`src/rtl/lcd_bus_responder_if.sv`:
```
// Command link (DATA/OPER/ENB/RDY) and HD44780 8-bit parallel bus between
// the upstream sender and the LCD bus responder.
interface lcd_bus_responder_if;
  logic [7:0] DATA;
  logic [1:0] OPER;
  logic       ENB;
  logic       RDY;
  logic       LCD_RS;
  logic       LCD_RW;
  logic       LCD_E;
  logic [7:0] LCD_DB;

  modport master (
    output DATA, OPER, ENB,
    input  RDY, LCD_RS, LCD_RW, LCD_E, LCD_DB
  );

  modport slave (
    input  DATA, OPER, ENB,
    output RDY, LCD_RS, LCD_RW, LCD_E, LCD_DB
  );
endinterface

```
`src/rtl/lcd_bus_responder.sv`:
```
// LCD-side responder: runs HD44780 power-on init, then turns one-byte commands
// into timed RS/DB/E writes. Optional one-entry command skid: LCD_CMD_SKID_EN.
module lcd_bus_responder #(
  parameter int unsigned T_SETUP    = 2,
  parameter int unsigned T_EPW      = 12,
  parameter int unsigned T_HOLD     = 2,
  parameter int unsigned T_CMD_WAIT = 2000,
  parameter int unsigned T_CLR_WAIT = 82000,
  parameter int unsigned T_POWERUP  = 750000
) (
  input  logic                 clk,
  input  logic                 rst_n,
  lcd_bus_responder_if.slave   bus
);

  localparam int unsigned T_MAX_A  = (T_SETUP > T_EPW) ? T_SETUP : T_EPW;
  localparam int unsigned T_MAX_B  = (T_MAX_A > T_HOLD) ? T_MAX_A : T_HOLD;
  localparam int unsigned T_MAX_C  = (T_MAX_B > T_CMD_WAIT) ? T_MAX_B : T_CMD_WAIT;
  localparam int unsigned T_MAX_D  = (T_MAX_C > T_CLR_WAIT) ? T_MAX_C : T_CLR_WAIT;
  localparam int unsigned T_MAX    = (T_MAX_D > T_POWERUP) ? T_MAX_D : T_POWERUP;
  localparam int unsigned CNT_W    = $clog2(T_MAX) + 1;
  localparam int unsigned IDX_W    = 3;
  localparam int unsigned ROM_LAST = 5;

  typedef enum logic [2:0] {
    PWR_WAIT, INIT_LOAD, SETUP, E_HIGH, HOLD, EXEC_WAIT, IDLE
  } state_e;

  state_e           state_q, state_d;
  logic [CNT_W-1:0] cnt_q, cnt_d;
  logic [IDX_W-1:0] idx_q, idx_d;
  logic             init_q, init_d;
  logic             rdy_q, rdy_d;
  logic             e_q, e_d;
  logic             rs_q, rs_d;
  logic [7:0]       db_q, db_d;

  logic             go;
  logic [1:0]       go_oper;
  logic [7:0]       go_data;
  logic             long_wait;
  logic [CNT_W-1:0] wait_last;

`ifdef LCD_CMD_SKID_EN
  logic             skid_vld_q, skid_vld_d;
  logic [1:0]       skid_oper_q, skid_oper_d;
  logic [7:0]       skid_data_q, skid_data_d;
`endif

  function automatic logic [7:0] init_rom(input logic [IDX_W-1:0] i);
    logic [7:0] b;
    case (i)
      3'd0, 3'd1, 3'd2: b = 8'h38;
      3'd3:             b = 8'h0C;
      3'd4:             b = 8'h01;
      default:          b = 8'h06;
    endcase
    return b;
  endfunction

  // Clear and return-home need the long execution time.
  assign long_wait = !rs_q && ((db_q == 8'h01) || (db_q == 8'h02) || (db_q == 8'h03));
  assign wait_last = long_wait ? CNT_W'(T_CLR_WAIT - 1) : CNT_W'(T_CMD_WAIT - 1);

  always_comb begin
    state_d = state_q;
    idx_d   = idx_q;
    init_d  = init_q;
    rs_d    = rs_q;
    db_d    = db_q;
    go      = 1'b0;
    go_oper = bus.OPER;
    go_data = bus.DATA;
`ifdef LCD_CMD_SKID_EN
    skid_vld_d  = skid_vld_q;
    skid_oper_d = skid_oper_q;
    skid_data_d = skid_data_q;
    if (state_q != IDLE && bus.ENB && rdy_q) begin
      skid_vld_d  = 1'b1;
      skid_oper_d = bus.OPER;
      skid_data_d = bus.DATA;
    end
`endif

    case (state_q)
      PWR_WAIT: begin
        if (cnt_q == CNT_W'(T_POWERUP - 1)) begin
          state_d = INIT_LOAD;
          idx_d   = '0;
        end
      end
      INIT_LOAD: begin
        db_d    = init_rom(idx_q);
        rs_d    = 1'b0;
        state_d = SETUP;
      end
      SETUP: begin
        if (cnt_q == CNT_W'(T_SETUP - 1)) state_d = E_HIGH;
      end
      E_HIGH: begin
        if (cnt_q == CNT_W'(T_EPW - 1)) state_d = HOLD;
      end
      HOLD: begin
        if (cnt_q == CNT_W'(T_HOLD - 1)) state_d = EXEC_WAIT;
      end
      EXEC_WAIT: begin
        if (cnt_q == wait_last) begin
          if (init_q && idx_q != IDX_W'(ROM_LAST)) begin
            idx_d   = idx_q + IDX_W'(1);
            state_d = INIT_LOAD;
          end else begin
            init_d  = 1'b0;
            state_d = IDLE;
          end
        end
      end
      IDLE: begin
`ifdef LCD_CMD_SKID_EN
        // A parked command leaves first; a new strobe this cycle takes its slot.
        if (skid_vld_q) begin
          go          = 1'b1;
          go_oper     = skid_oper_q;
          go_data     = skid_data_q;
          skid_vld_d  = bus.ENB && rdy_q;
          skid_oper_d = bus.OPER;
          skid_data_d = bus.DATA;
        end else if (bus.ENB && rdy_q) begin
          go = 1'b1;
        end
`else
        if (bus.ENB && rdy_q) go = 1'b1;
`endif
      end
      default: state_d = PWR_WAIT;
    endcase

    // Command launch from IDLE.
    if (go) begin
      case (go_oper)
        2'b00: begin rs_d = 1'b1; db_d = go_data; state_d = SETUP; end
        2'b01: begin rs_d = 1'b0; db_d = go_data; state_d = SETUP; end
        2'b10: begin rs_d = 1'b0; db_d = 8'h01;   state_d = SETUP; end
        default: begin
          init_d  = 1'b1;
          idx_d   = '0;
          state_d = INIT_LOAD;
        end
      endcase
    end

    cnt_d = (state_d != state_q || state_d == IDLE) ? '0 : cnt_q + CNT_W'(1);
    e_d   = (state_d == E_HIGH);
`ifdef LCD_CMD_SKID_EN
    rdy_d = !skid_vld_d || (state_d == IDLE);
`else
    rdy_d = (state_d == IDLE);
`endif
  end

  always_ff @(posedge clk or negedge rst_n) begin
    if (!rst_n) begin
      state_q <= PWR_WAIT;
      cnt_q   <= '0;
      idx_q   <= '0;
      init_q  <= 1'b1;
      rdy_q   <= 1'b0;
      e_q     <= 1'b0;
      rs_q    <= 1'b0;
      db_q    <= 8'h00;
    end else begin
      state_q <= state_d;
      cnt_q   <= cnt_d;
      idx_q   <= idx_d;
      init_q  <= init_d;
      rdy_q   <= rdy_d;
      e_q     <= e_d;
      rs_q    <= rs_d;
      db_q    <= db_d;
    end
  end

`ifdef LCD_CMD_SKID_EN
  always_ff @(posedge clk or negedge rst_n) begin
    if (!rst_n) begin
      skid_vld_q  <= 1'b0;
      skid_oper_q <= 2'b00;
      skid_data_q <= 8'h00;
    end else begin
      skid_vld_q  <= skid_vld_d;
      skid_oper_q <= skid_oper_d;
      skid_data_q <= skid_data_d;
    end
  end
`endif

  assign bus.RDY    = rdy_q;
  assign bus.LCD_E  = e_q;
  assign bus.LCD_RS = rs_q;
  assign bus.LCD_DB = db_q;
  assign bus.LCD_RW = 1'b0;

endmodule

```
`src/flat_wrapper.sv`:
```
// flat-port wrapper written by rule: the top's interface ports become plain ports
module lcd_bus_responder_flat 
#(
  parameter int unsigned T_SETUP    = 2,
  parameter int unsigned T_EPW      = 12,
  parameter int unsigned T_HOLD     = 2,
  parameter int unsigned T_CMD_WAIT = 2000,
  parameter int unsigned T_CLR_WAIT = 82000,
  parameter int unsigned T_POWERUP  = 750000
)
  (clk, rst_n, bus_DATA, bus_OPER, bus_ENB, bus_RDY, bus_LCD_RS, bus_LCD_RW, bus_LCD_E, bus_LCD_DB);
  lcd_bus_responder_if bus_i ();
  input  logic clk;
  input  logic rst_n;
  input wire logic [$bits(bus_i.DATA)-1:0] bus_DATA;
  input wire logic [$bits(bus_i.OPER)-1:0] bus_OPER;
  input wire logic [$bits(bus_i.ENB)-1:0] bus_ENB;
  output wire logic [$bits(bus_i.RDY)-1:0] bus_RDY;
  output wire logic [$bits(bus_i.LCD_RS)-1:0] bus_LCD_RS;
  output wire logic [$bits(bus_i.LCD_RW)-1:0] bus_LCD_RW;
  output wire logic [$bits(bus_i.LCD_E)-1:0] bus_LCD_E;
  output wire logic [$bits(bus_i.LCD_DB)-1:0] bus_LCD_DB;
  assign bus_i.DATA = bus_DATA;
  assign bus_i.OPER = bus_OPER;
  assign bus_i.ENB = bus_ENB;
  assign bus_RDY = bus_i.RDY;
  assign bus_LCD_RS = bus_i.LCD_RS;
  assign bus_LCD_RW = bus_i.LCD_RW;
  assign bus_LCD_E = bus_i.LCD_E;
  assign bus_LCD_DB = bus_i.LCD_DB;
  lcd_bus_responder #(.T_SETUP(T_SETUP), .T_EPW(T_EPW), .T_HOLD(T_HOLD), .T_CMD_WAIT(T_CMD_WAIT), .T_CLR_WAIT(T_CLR_WAIT), .T_POWERUP(T_POWERUP)) u_core (.clk(clk), .rst_n(rst_n), .bus(bus_i));
endmodule
```
`config.mk`:
```
export PLATFORM = ihp-sg13g2
export DESIGN_NAME = lcd_bus_responder_flat
export DESIGN_NICKNAME = d
export VERILOG_FILES = /design/src/rtl/lcd_bus_responder_if.sv /design/src/rtl/lcd_bus_responder.sv /design/src/flat_wrapper.sv
export SDC_FILE = /design/constraint.sdc
export NUM_CORES = 1
export LEC_CHECK = 0
export BUFFER_PORTS_ARGS = -buffer_cell sg13g2_buf_4
export CAP_MARGIN = 5
export CELL_PAD_IN_SITES_DETAIL_PLACEMENT = 1
export CELL_PAD_IN_SITES_GLOBAL_PLACEMENT = 1
export CORE_UTILIZATION = 47
export DETAILED_ROUTE_END_ITERATION = 12
export HOLD_SLACK_MARGIN = 0.02
export PLACE_DENSITY_LB_ADDON = 0.1
export RECOVER_POWER = 50
export SLEW_MARGIN = 30
export SYNTH_ARGS = -nofsm -noshare
export SYNTH_HDL_FRONTEND = slang
export SYNTH_SLANG_ARGS = --single-unit
```
`constraint.sdc`:
```
create_clock -name clk -period 1.6 [get_ports clk]
set_clock_uncertainty 0.05 [all_clocks]
set_input_delay 0.24 -clock clk [delete_from_list [all_inputs] [get_ports clk]]
set_output_delay 0.24 -clock clk [all_outputs]
set_load 0.02 [all_outputs]
```
* Word level (Yosys, flattened, before mapping)
Cells that the tools add are included.
** Word-level totals
- Bits in registers :: 39
- Input bits :: 13
- Output and inout port bits :: 12
- Word-level logic and storage cells :: 78
** Operators by class
- Add/sub/neg operators :: 2
- Eq/ne operators :: 23
- Multiplexer cells :: 31
- Reductions and logical operators :: 14
** Operators by type and width (count)
- $mux W3 :: 12
- $add A21 B1 Y21 const B :: 1
- $eq A21 B1 Y1 const B :: 1
- $eq A21 B20 Y1 const B :: 1
- $eq A21 B21 Y1 :: 1
- $eq A21 B4 Y1 const B :: 1
- $mux W21 :: 1
- $pmux W3 S7 :: 1
- $pmux W6 S3 :: 1
- $mux W17 :: 1
- $eq A8 B2 Y1 const B :: 2
- $mux W8 :: 2
- $pmux W8 S2 :: 1
- $eq A3 B2 Y1 const B :: 5
- $eq A3 B3 Y1 const B :: 5
- $mux W1 :: 9
- $eq A8 B1 Y1 const B :: 1
- $eq A3 B1 Y1 const B :: 2
- $logic_not A3 Y1 :: 2
- $pmux W3 S2 :: 1
- $reduce_or A3 Y1 :: 2
- $reduce_or A2 Y1 :: 2
- $add A3 B1 Y3 const B :: 1
- $logic_and A1 B1 Y1 :: 3
- 9 further kinds :: 11

* Longest topological paths before layout
Gate-level depths: netlist of the first run.
- Word-level depth :: 12
- Gate-level depth with buffers :: 8
- Depth with buffers taken out :: 6

* Least setup slack after synthesis of the first run
Ideal clock, no wire load.
- Path type :: flip-flop to flip-flop
- Start point :: register u_core.db_q[6] (netlist: u_core.bus.LCD_DB[6])
- End point :: register u_core.cnt_q[16]
- Setup time :: 0.135 ns
- Data arrival time :: 1.244 ns
- Required time :: 1.415 ns
- Path slack :: 0.171 ns
- Cell stages (with the launch flop) :: 8
- Buffers on the path :: 1
- Clock period less this slack :: 1.429 ns
- Cell sequence :: dfrbpq_1 -> nor4_2 -> nand3_1 -> mux2_2 -> a221oi_1 -> nand3_1 -> buf_4 -> nor4_2
** Between the ends
- Longest elaborated chain between the ends :: 12
- Elaborated cells on any way between the ends :: 15
- Those cells by class :: 6 x eq/ne; 5 x mux; 4 x reduce/logical
** RTL lines
- start: declaration :: line lcd_bus_responder.sv:36 : logic [7:0] db_q, db_d;
- start signal: assignment :: line lcd_bus_responder.sv:169 : db_q <= 8'h00;
- start signal: assignment :: line lcd_bus_responder.sv:178 : db_q <= db_d;
- $eq A8 B1 Y1 or $eq A8 B2 Y1 (tied branches) :: line lcd_bus_responder.sv:62 : assign long_wait = !rs_q && ((db_q == 8'h01) || (db_q == 8'h02) || (db_q == 8'h03));
- $logic_or A1 B1 Y1 :: line lcd_bus_responder.sv:62
- $logic_or A1 B1 Y1 (*) :: line lcd_bus_responder.sv:62
- $logic_and A1 B1 Y1 (*) :: line lcd_bus_responder.sv:62
- $mux W17 (*) :: line lcd_bus_responder.sv:63 : assign wait_last = long_wait ? CNT_W'(T_CLR_WAIT - 1) : CNT_W'(T_CMD_WAIT - 1);
- $eq A21 B21 Y1 (*) :: line lcd_bus_responder.sv:107 : if (cnt_q == wait_last) begin
- $mux W3 (*) :: line lcd_bus_responder.sv:107
- $pmux W3 S7 (*) :: line lcd_bus_responder.sv:85 : case (state_q)
- $mux W3 (*) :: line lcd_bus_responder.sv:138 : if (go) begin
- $ne A3 B3 Y1 or $eq A3 B3 Y1 (tied branches) :: line lcd_bus_responder.sv:151 : cnt_d = (state_d != state_q || state_d == IDLE) ? '0 : cnt_q + CNT_W'(1);
- $logic_or A1 B1 Y1 (*) :: line lcd_bus_responder.sv:151
- $mux W21 (*) :: line lcd_bus_responder.sv:151
- net u_core.cnt_d[16] :: line lcd_bus_responder.sv:30 : logic [CNT_W-1:0] cnt_q, cnt_d;
- end signal: assignment :: line lcd_bus_responder.sv:172 : cnt_q <= cnt_d;
- end: declaration :: line lcd_bus_responder.sv:30
Mark *: on every way through the listed nets, which the timed path passes. The rest lies on a longest branch.

* Final worst setup path of the first run
- Start point :: register u_core.db_q[3] (netlist: u_core.bus.LCD_DB[3])
- End point :: register u_core.cnt_q[2]
The elaborated chain is that of the path after synthesis.

==> out/metrics.yaml, run 1 <==
cp.depth: 8
drv_fanout: 0
worst-setup-path-type: "reg2reg"
drt_pass1_iterations: 4
finalCriticalPeriod_ns: 1.56
wl_metal2_um: 5060
synthTopCellsByCount: "dfrbpq_1, nand2_1, nor2_1"
synth_seq_area_share_pct: 47.2
nets: 334
hpwl_um: 6720
hold_slack_ns: 0.156
synth_largest_area_cell: "dfrbpq_1"
rr_endpoint: "u_core.cnt_q[2]"
setup_viol: 0
grt_use_total_pct: 7.73
syn_avg_cell_area_um2: 16.4
r2r-start: "u_core.bus.LCD_DB[3]"
r2r_slack_ns: 0.04
timing.fmax_mhz: 642
vdd_drop_max_mv: 4.63
portBuffers: 23
num_io_pins: 25
core_area_mm2: 0.00836
tritoncts: "built"
clk_latency_ns: 0.23
utilization_pct: 60.4
ant_nets: 0
die_area_mm2: 0.0163
synth_ff_type: "dfrbpq_1"
maxSlewViolCount: 0
synth_top_area_share_pct: 47.2
rsz0062_at_grt: "yes"
grt_pass1_wl_um: 13600
num_rows: 24
end_kind: "register"
route.detailed.drc: 0
highest-signal-layer: "Metal4"
power_leakage_nw: 204
syn_area_mm2: 0.00405
yosys_warnings: 1
power_per_cell_area_mw_per_mm2: 344
tightest_slew_ns: 0.296
antenna_found_initial: 0
area_delta_synth_final_pct: 24.7
crit_slowest_cell: "a221oi_1"
grt_pass1_vias: 2086
grt_max_degree: 9
crit_end: "u_core.cnt_q[2]"
path_cells: "nor4_2 > nand3_1 > mux2_2 > a221oi_1 > nand3_1 > buf_2 > buf_8 > nor3_2"
gr-total-overflow: 0
htreeDepth: 3
viasPerCell: 6.42
min_path_type: "in2reg"
die_w_um: 128
drive_gt1_share_pct: 24.7
root_buffer: "buf_4"
critPathBufInv: 2
wl_metal3_um: 3580
vias: 2053
crit_family: "simple AND/OR/NAND/NOR gates"
netlist_instances: 246
worstPathArrival_ns: 1.61
clock_path_buffers: 2
start_util_pct: 48.4
status: "complete, no violations"
required_ns: 1.66
well_tap_count: 0
dr_wl_metal4_um: 208
clk_pin_slew_ns: 0.04
die_h_um: 128
slowest_delay_ns: 0.21
wl_per_cell_um: 27.6
cp-start-kind: "register"
cpMostUsedCell: "nand3_1"
finalCritPeriodShare_pct: 97.4
crit_start: "u_core.bus.LCD_DB[3]"
maxCapViolations: 0
clock-sinks: 39
num_antenna_cells: 0
synth_area_leaders: "dfrbpq_1, nand2_1, xnor2_1, nor4_1, nor2_1"
routed_wl_um: 8840
path_max_fanout: 4
max-slew-margin-rel_pct: 88.2
drtIter0Drc: 109
synthDistinctLibCells: 35
syn-num-nets: 259
hold_violations: 0
yosysMostFrequentCell: "dfrbpq_1"
reg2reg_depth: 8
place_congestion: 0.452
ys_ff_latch: 39
cts_buffers: 9
-- logic make-up after synthesis --
family	count (synthesis)	synth area share (%)
DFF	39	47.2
xor gates and xnor gates	21	7.53
buffers and inverters	18	3.72
other	1	0.179
muxes	3	1.44
AOI/OAI and AO/OA	30	7.80
and+or+nand+nor	134	32.1
-- metal layers --
metal / track usage [%] / vias up
Metal1: - / 1060
Metal2: 21.3 / 958
Metal3: 10.8 / 35
Metal4: 0.0879 / 0
Metal5: 0 / -
-- worst reg2reg max path: stages, from the launching register on --
cell and delay [ns]:
dfrbpq_2 0.20, nor4_2 0.14, nand3_1 0.13, mux2_2 0.18, a221oi_1 0.21, nand3_1 0.21
buf_2 0.15, buf_8 0.09, nor3_2 0.08
-- state kept, by name (all words and copies together) (netlist names) --
name               count
u_core.bus.RDY         1
u_core.idx_q           3
u_core.bus.LCD_DB      8
u_core.init_q          1
u_core.state_q         3
u_core.bus.LCD_E       1
u_core.bus.LCD_RS      1
u_core.cnt_q          21
-- where the power goes --
group	internal (mW)	switching, mW	total [mW]
clock	0.208	0.232	0.440
combinational	0.0158	0.0183	0.0341
sequential	1.26	0	1.26
total	1.48	0.250	1.73
-- cell type report --
type / instances / area [um2]
clock inverter: 1 / 5.44
tie: 1 / 7.26
sequential: 39 / 1920
multi-input combinational: 188 / 2150
inverter: 10 / 56.2
timing repair buffer: 72 / 780
clock buffer: 9 / 131
fill: 551 / 3310
-- placed cells by master (no fill, tap or decap), drive strengths merged --
cell    count
or4         4
nand4       9
tielo       1
or3         2
a22oi       7
and2        7
a221oi      3
nand2      26
nand3      12
xnor2      11
or2         3
nor2b       5
inv        11
mux2        3
nand2b      4
a21o        4
and4        3
a21oi       9
nand3b      3
nor4       18
nor3       17
xor2       10
nor2       21
o21ai       7
dfrbpq     39
buf        81
-- stage by stage --
step           cells  setup slack [ns]   TNS [ns]  cell area, um2  power (mW)
6_report         320            0.0418          0            5050        1.73
5_1_grt          320           -0.0513     -0.321            5050        1.79
4_1_cts          311            0.0284          0            4750        1.75
3_5_place_dp     300         -0.000472  -0.000472            4600        1.31
3_3_place_gp     300            0.0748          0            4600        1.31
2_1_floorplan    246             0.171          0            4050        1.28
-- worst min path at each step --
stage | to | start | cells past startpoint
final | u_core.bus.LCD_DB[6] | bus_DATA[6] | 3
after global routing | u_core.bus.LCD_DB[2] | bus_DATA[2] | 3
after detailed placement | u_core.bus.LCD_DB[4] | u_core.bus.LCD_DB[4] | 2
after floorplan | u_core.cnt_q[0] | u_core.cnt_q[0] | 1
after global placement | u_core.bus.LCD_DB[4] | u_core.bus.LCD_DB[4] | 2
after CTS | u_core.bus.LCD_DB[6] | bus_DATA[6] | 3
-- repair_timing --
item                       in CTS  in global routing
gates resized for setup         0                 36
pin swaps                       1                 17
setup buffers                   1                  9
hold buffers                    0                  0
setup endpoints to repair       2                 21
gates cloned                    0                  0
Note: power is estimated with default switching activity, not from simulation.
==> run 2: changes to the inputs <==
Settings changed: MAX_ROUTING_LAYER set to Metal4, RECOVER_POWER 50 to 100.
==> run 2 against run 1 <==
Against the previous run:
- cell area fell by 0.83%
- critical path type unchanged
- core utilization shrank 0.50 points
- routed wire length decreased by 0.29%
- die area is the same
- flip-flop and latch count unchanged
- first-iteration DRC count decreased by 8.3%
- clock power is essentially flat
- worst hold slack gained 0.0023 ns
- via count fell by 1.3%
==> out/metrics.yaml, run 2 (synthesis results as in run 1) <==
tightest_slew_ns: 0.300  # was 0.296 ns
root_buffer: "buf_4"  # unchanged
switching_share_pct: 14.5  # was 14.4%
switchingPower_mw: 0.253  # was 0.250 mW
internal_power_mw: 1.48  # about the same
die_h_um: 128  # unchanged
die_area_mm2: 0.0163  # unchanged
largest_register_ffs: 21  # unchanged
status: "complete, no violations"  # unchanged
top_register: "u_core.cnt_q"  # unchanged
end_kind: "register"  # unchanged
maxSlewViolCount: 0  # unchanged
clk_latency_ns: 0.23  # about the same
area_delta_synth_final_pct: 23.7  # was 24.7%
vdd_drop_max_mv: 4.57  # was 4.63 mV
power_per_cell_area_mw_per_mm2: 347  # was 344 mW/mm2
layout_commonest_cell: "buf_1"  # unchanged
num_io_pins: 25  # unchanged
start_util_pct: 48.4  # unchanged
required_ns: 1.66  # about the same
antenna_found_initial: 0  # unchanged
htreeDepth: 3  # unchanged
grt_use_total_pct: 10.7  # was 7.73%
timing.fmax_mhz: 649  # was 642 MHz
routed_wl_um: 8820  # was 8840 um
wl_per_cell_um: 27.5  # was 27.6 um
viasPerCell: 6.31  # was 6.42
place_congestion: 0.561  # was 0.452
vias: 2027  # was 2053
clock-sinks: 39  # unchanged
p_comb_share_pct: 2.0  # about the same
finalCritPeriodShare_pct: 96.3  # was 97.4%
p_clk_share_pct: 25.5  # was 25.4%
ant_nets: 0  # unchanged
gr-total-overflow: 0  # unchanged
cts_buffers: 9  # unchanged
grt_max_degree: 9  # unchanged
dr_wl_metal4_um: 103  # was 208 um
max-slew-margin-rel_pct: 88.0  # was 88.2%
worst-setup-path-type: "reg2reg"  # unchanged
drtIter0Drc: 100  # was 109
setup_viol: 0  # unchanged
grt_pass1_vias: 2110  # was 2086
num_rows: 24  # unchanged
tritoncts: "built"  # unchanged
rsz0062_at_grt: "yes"  # unchanged
wl_metal3_um: 3520  # was 3580 um
clk_pin_slew_ns: 0.04  # about the same
layout_common_cells: "buf_1, dfrbpq_1, buf_4"  # unchanged
route.detailed.drc: 0  # unchanged
grt_pass1_wl_um: 13600  # about the same
hold_violations: 0  # unchanged
power_leakage_nw: 205  # was 204 nW
nets: 335  # was 334
min_path_type: "in2reg"  # unchanged
path_max_fanout: 3  # was 4
wl_metal2_um: 5190  # was 5060 um
cp-start-kind: "register"  # unchanged
finalCriticalPeriod_ns: 1.54  # was 1.56 ns
drive_gt1_share_pct: 23.1  # was 24.7%
hpwl_um: 6720  # unchanged
core_area_mm2: 0.00836  # unchanged
die_w_um: 128  # unchanged
seq_power_share_pct: 72.6  # was 72.7%
utilization_pct: 59.9  # was 60.4%
num_antenna_cells: 0  # unchanged
drt_pass1_iterations: 4  # unchanged
portBuffers: 23  # unchanged
maxCapViolations: 0  # unchanged
worstPathArrival_ns: 1.60  # was 1.61 ns
setup_tns_ns: 0  # unchanged
stdcell_count: 321  # was 320
clock_path_buffers: 2  # unchanged
drv_fanout: 0  # unchanged
hold_slack_ns: 0.158  # was 0.156 ns
well_tap_count: 0  # unchanged
placedCellCount: 300  # unchanged
power_mw: 1.74  # was 1.73 mW
==> run 2: cell types whose count changed in the layout (fill, tap and decap cells not counted) <==
cell | previous run | this run
nor3_1 | 6 | 7
nor4_1 | 5 | 6
buf_4 | 34 | 32
nor4_2 | 13 | 12
buf_8 | 4 | 3
buf_1 | 37 | 41
nor3_2 | 11 | 10
==> run 2: what timing repair did <==
| action | CTS | global route |
|---|---|---|
| setup buffers | 1 | 10 |
| pin swaps | 1 | 19 |
| setup endpoints to repair | 2 | 21 |
| hold buffers | 0 | 0 |
| resized for setup | 0 | 31 |
==> run 2: cell type report <==
cell class | instances | area (um2)
clock buffer | 9 | 131
fill | 558 | 3360
sequential | 39 | 1920
clock inverter | 1 | 5.44
multi-input combinational | 188 | 2130
inverter | 10 | 56.2
tie | 1 | 7.26
timing repair buffer | 73 | 757
==> run 2: worst paths after layout <==
path	depth (start not counted)	slack (ns)	from	endpoint
min	3	0.16	bus_DATA[7]	u_core.bus.LCD_DB[7]
max	8	0.06	u_core.bus.LCD_DB[3]	u_core.cnt_q[13]
max in group asynchronous	3	0.68	rst_n	u_core.idx_q[2]
min reg2reg	2	0.27	u_core.bus.LCD_DB[4]	u_core.bus.LCD_DB[4]
max reg2reg	8	0.06	u_core.bus.LCD_DB[3]	u_core.cnt_q[13]
min in group asynchronous	1	0.27	rst_n	u_core.cnt_q[17]
==> run 2: power groups by stage <==
stage                     clock [mW]  sequential, mW  combinational (mW)
after CTS                      0.453            1.26              0.0362
after floorplan                    0            1.28             0.00254
after global placement             0            1.28              0.0353
after detailed placement           0            1.28              0.0362
final                          0.442            1.26              0.0343
after global routing           0.499            1.26              0.0371
==> run 2: worst max-delay path, cell delays in order, from the launching register on <==
cell	delay (ns)
dfrbpq_2	0.20
nor4_2	0.14
nand3_1	0.13
mux2_2	0.18
a221oi_1	0.21
nand3_1	0.20
buf_2	0.15
buf_8	0.08
nor3_2	0.08
==> run 2: stage by stage <==
step | setup slack [ns] | area (um2)
after floorplan | 0.171 | 4050
after global placement | 0.0748 | 4600
after detailed placement | -0.000472 | 4600
after CTS | 0.0284 | 4750
after global routing | -0.0589 | 5000
final | 0.0586 | 5000
==> run 2: routing by layer <==
metal   share of wire [%]  global-route usage [%]
Metal5                  0                       -
Metal4                1.2                  0.0879
Metal3                 40                    10.8
Metal2                 59                    21.2
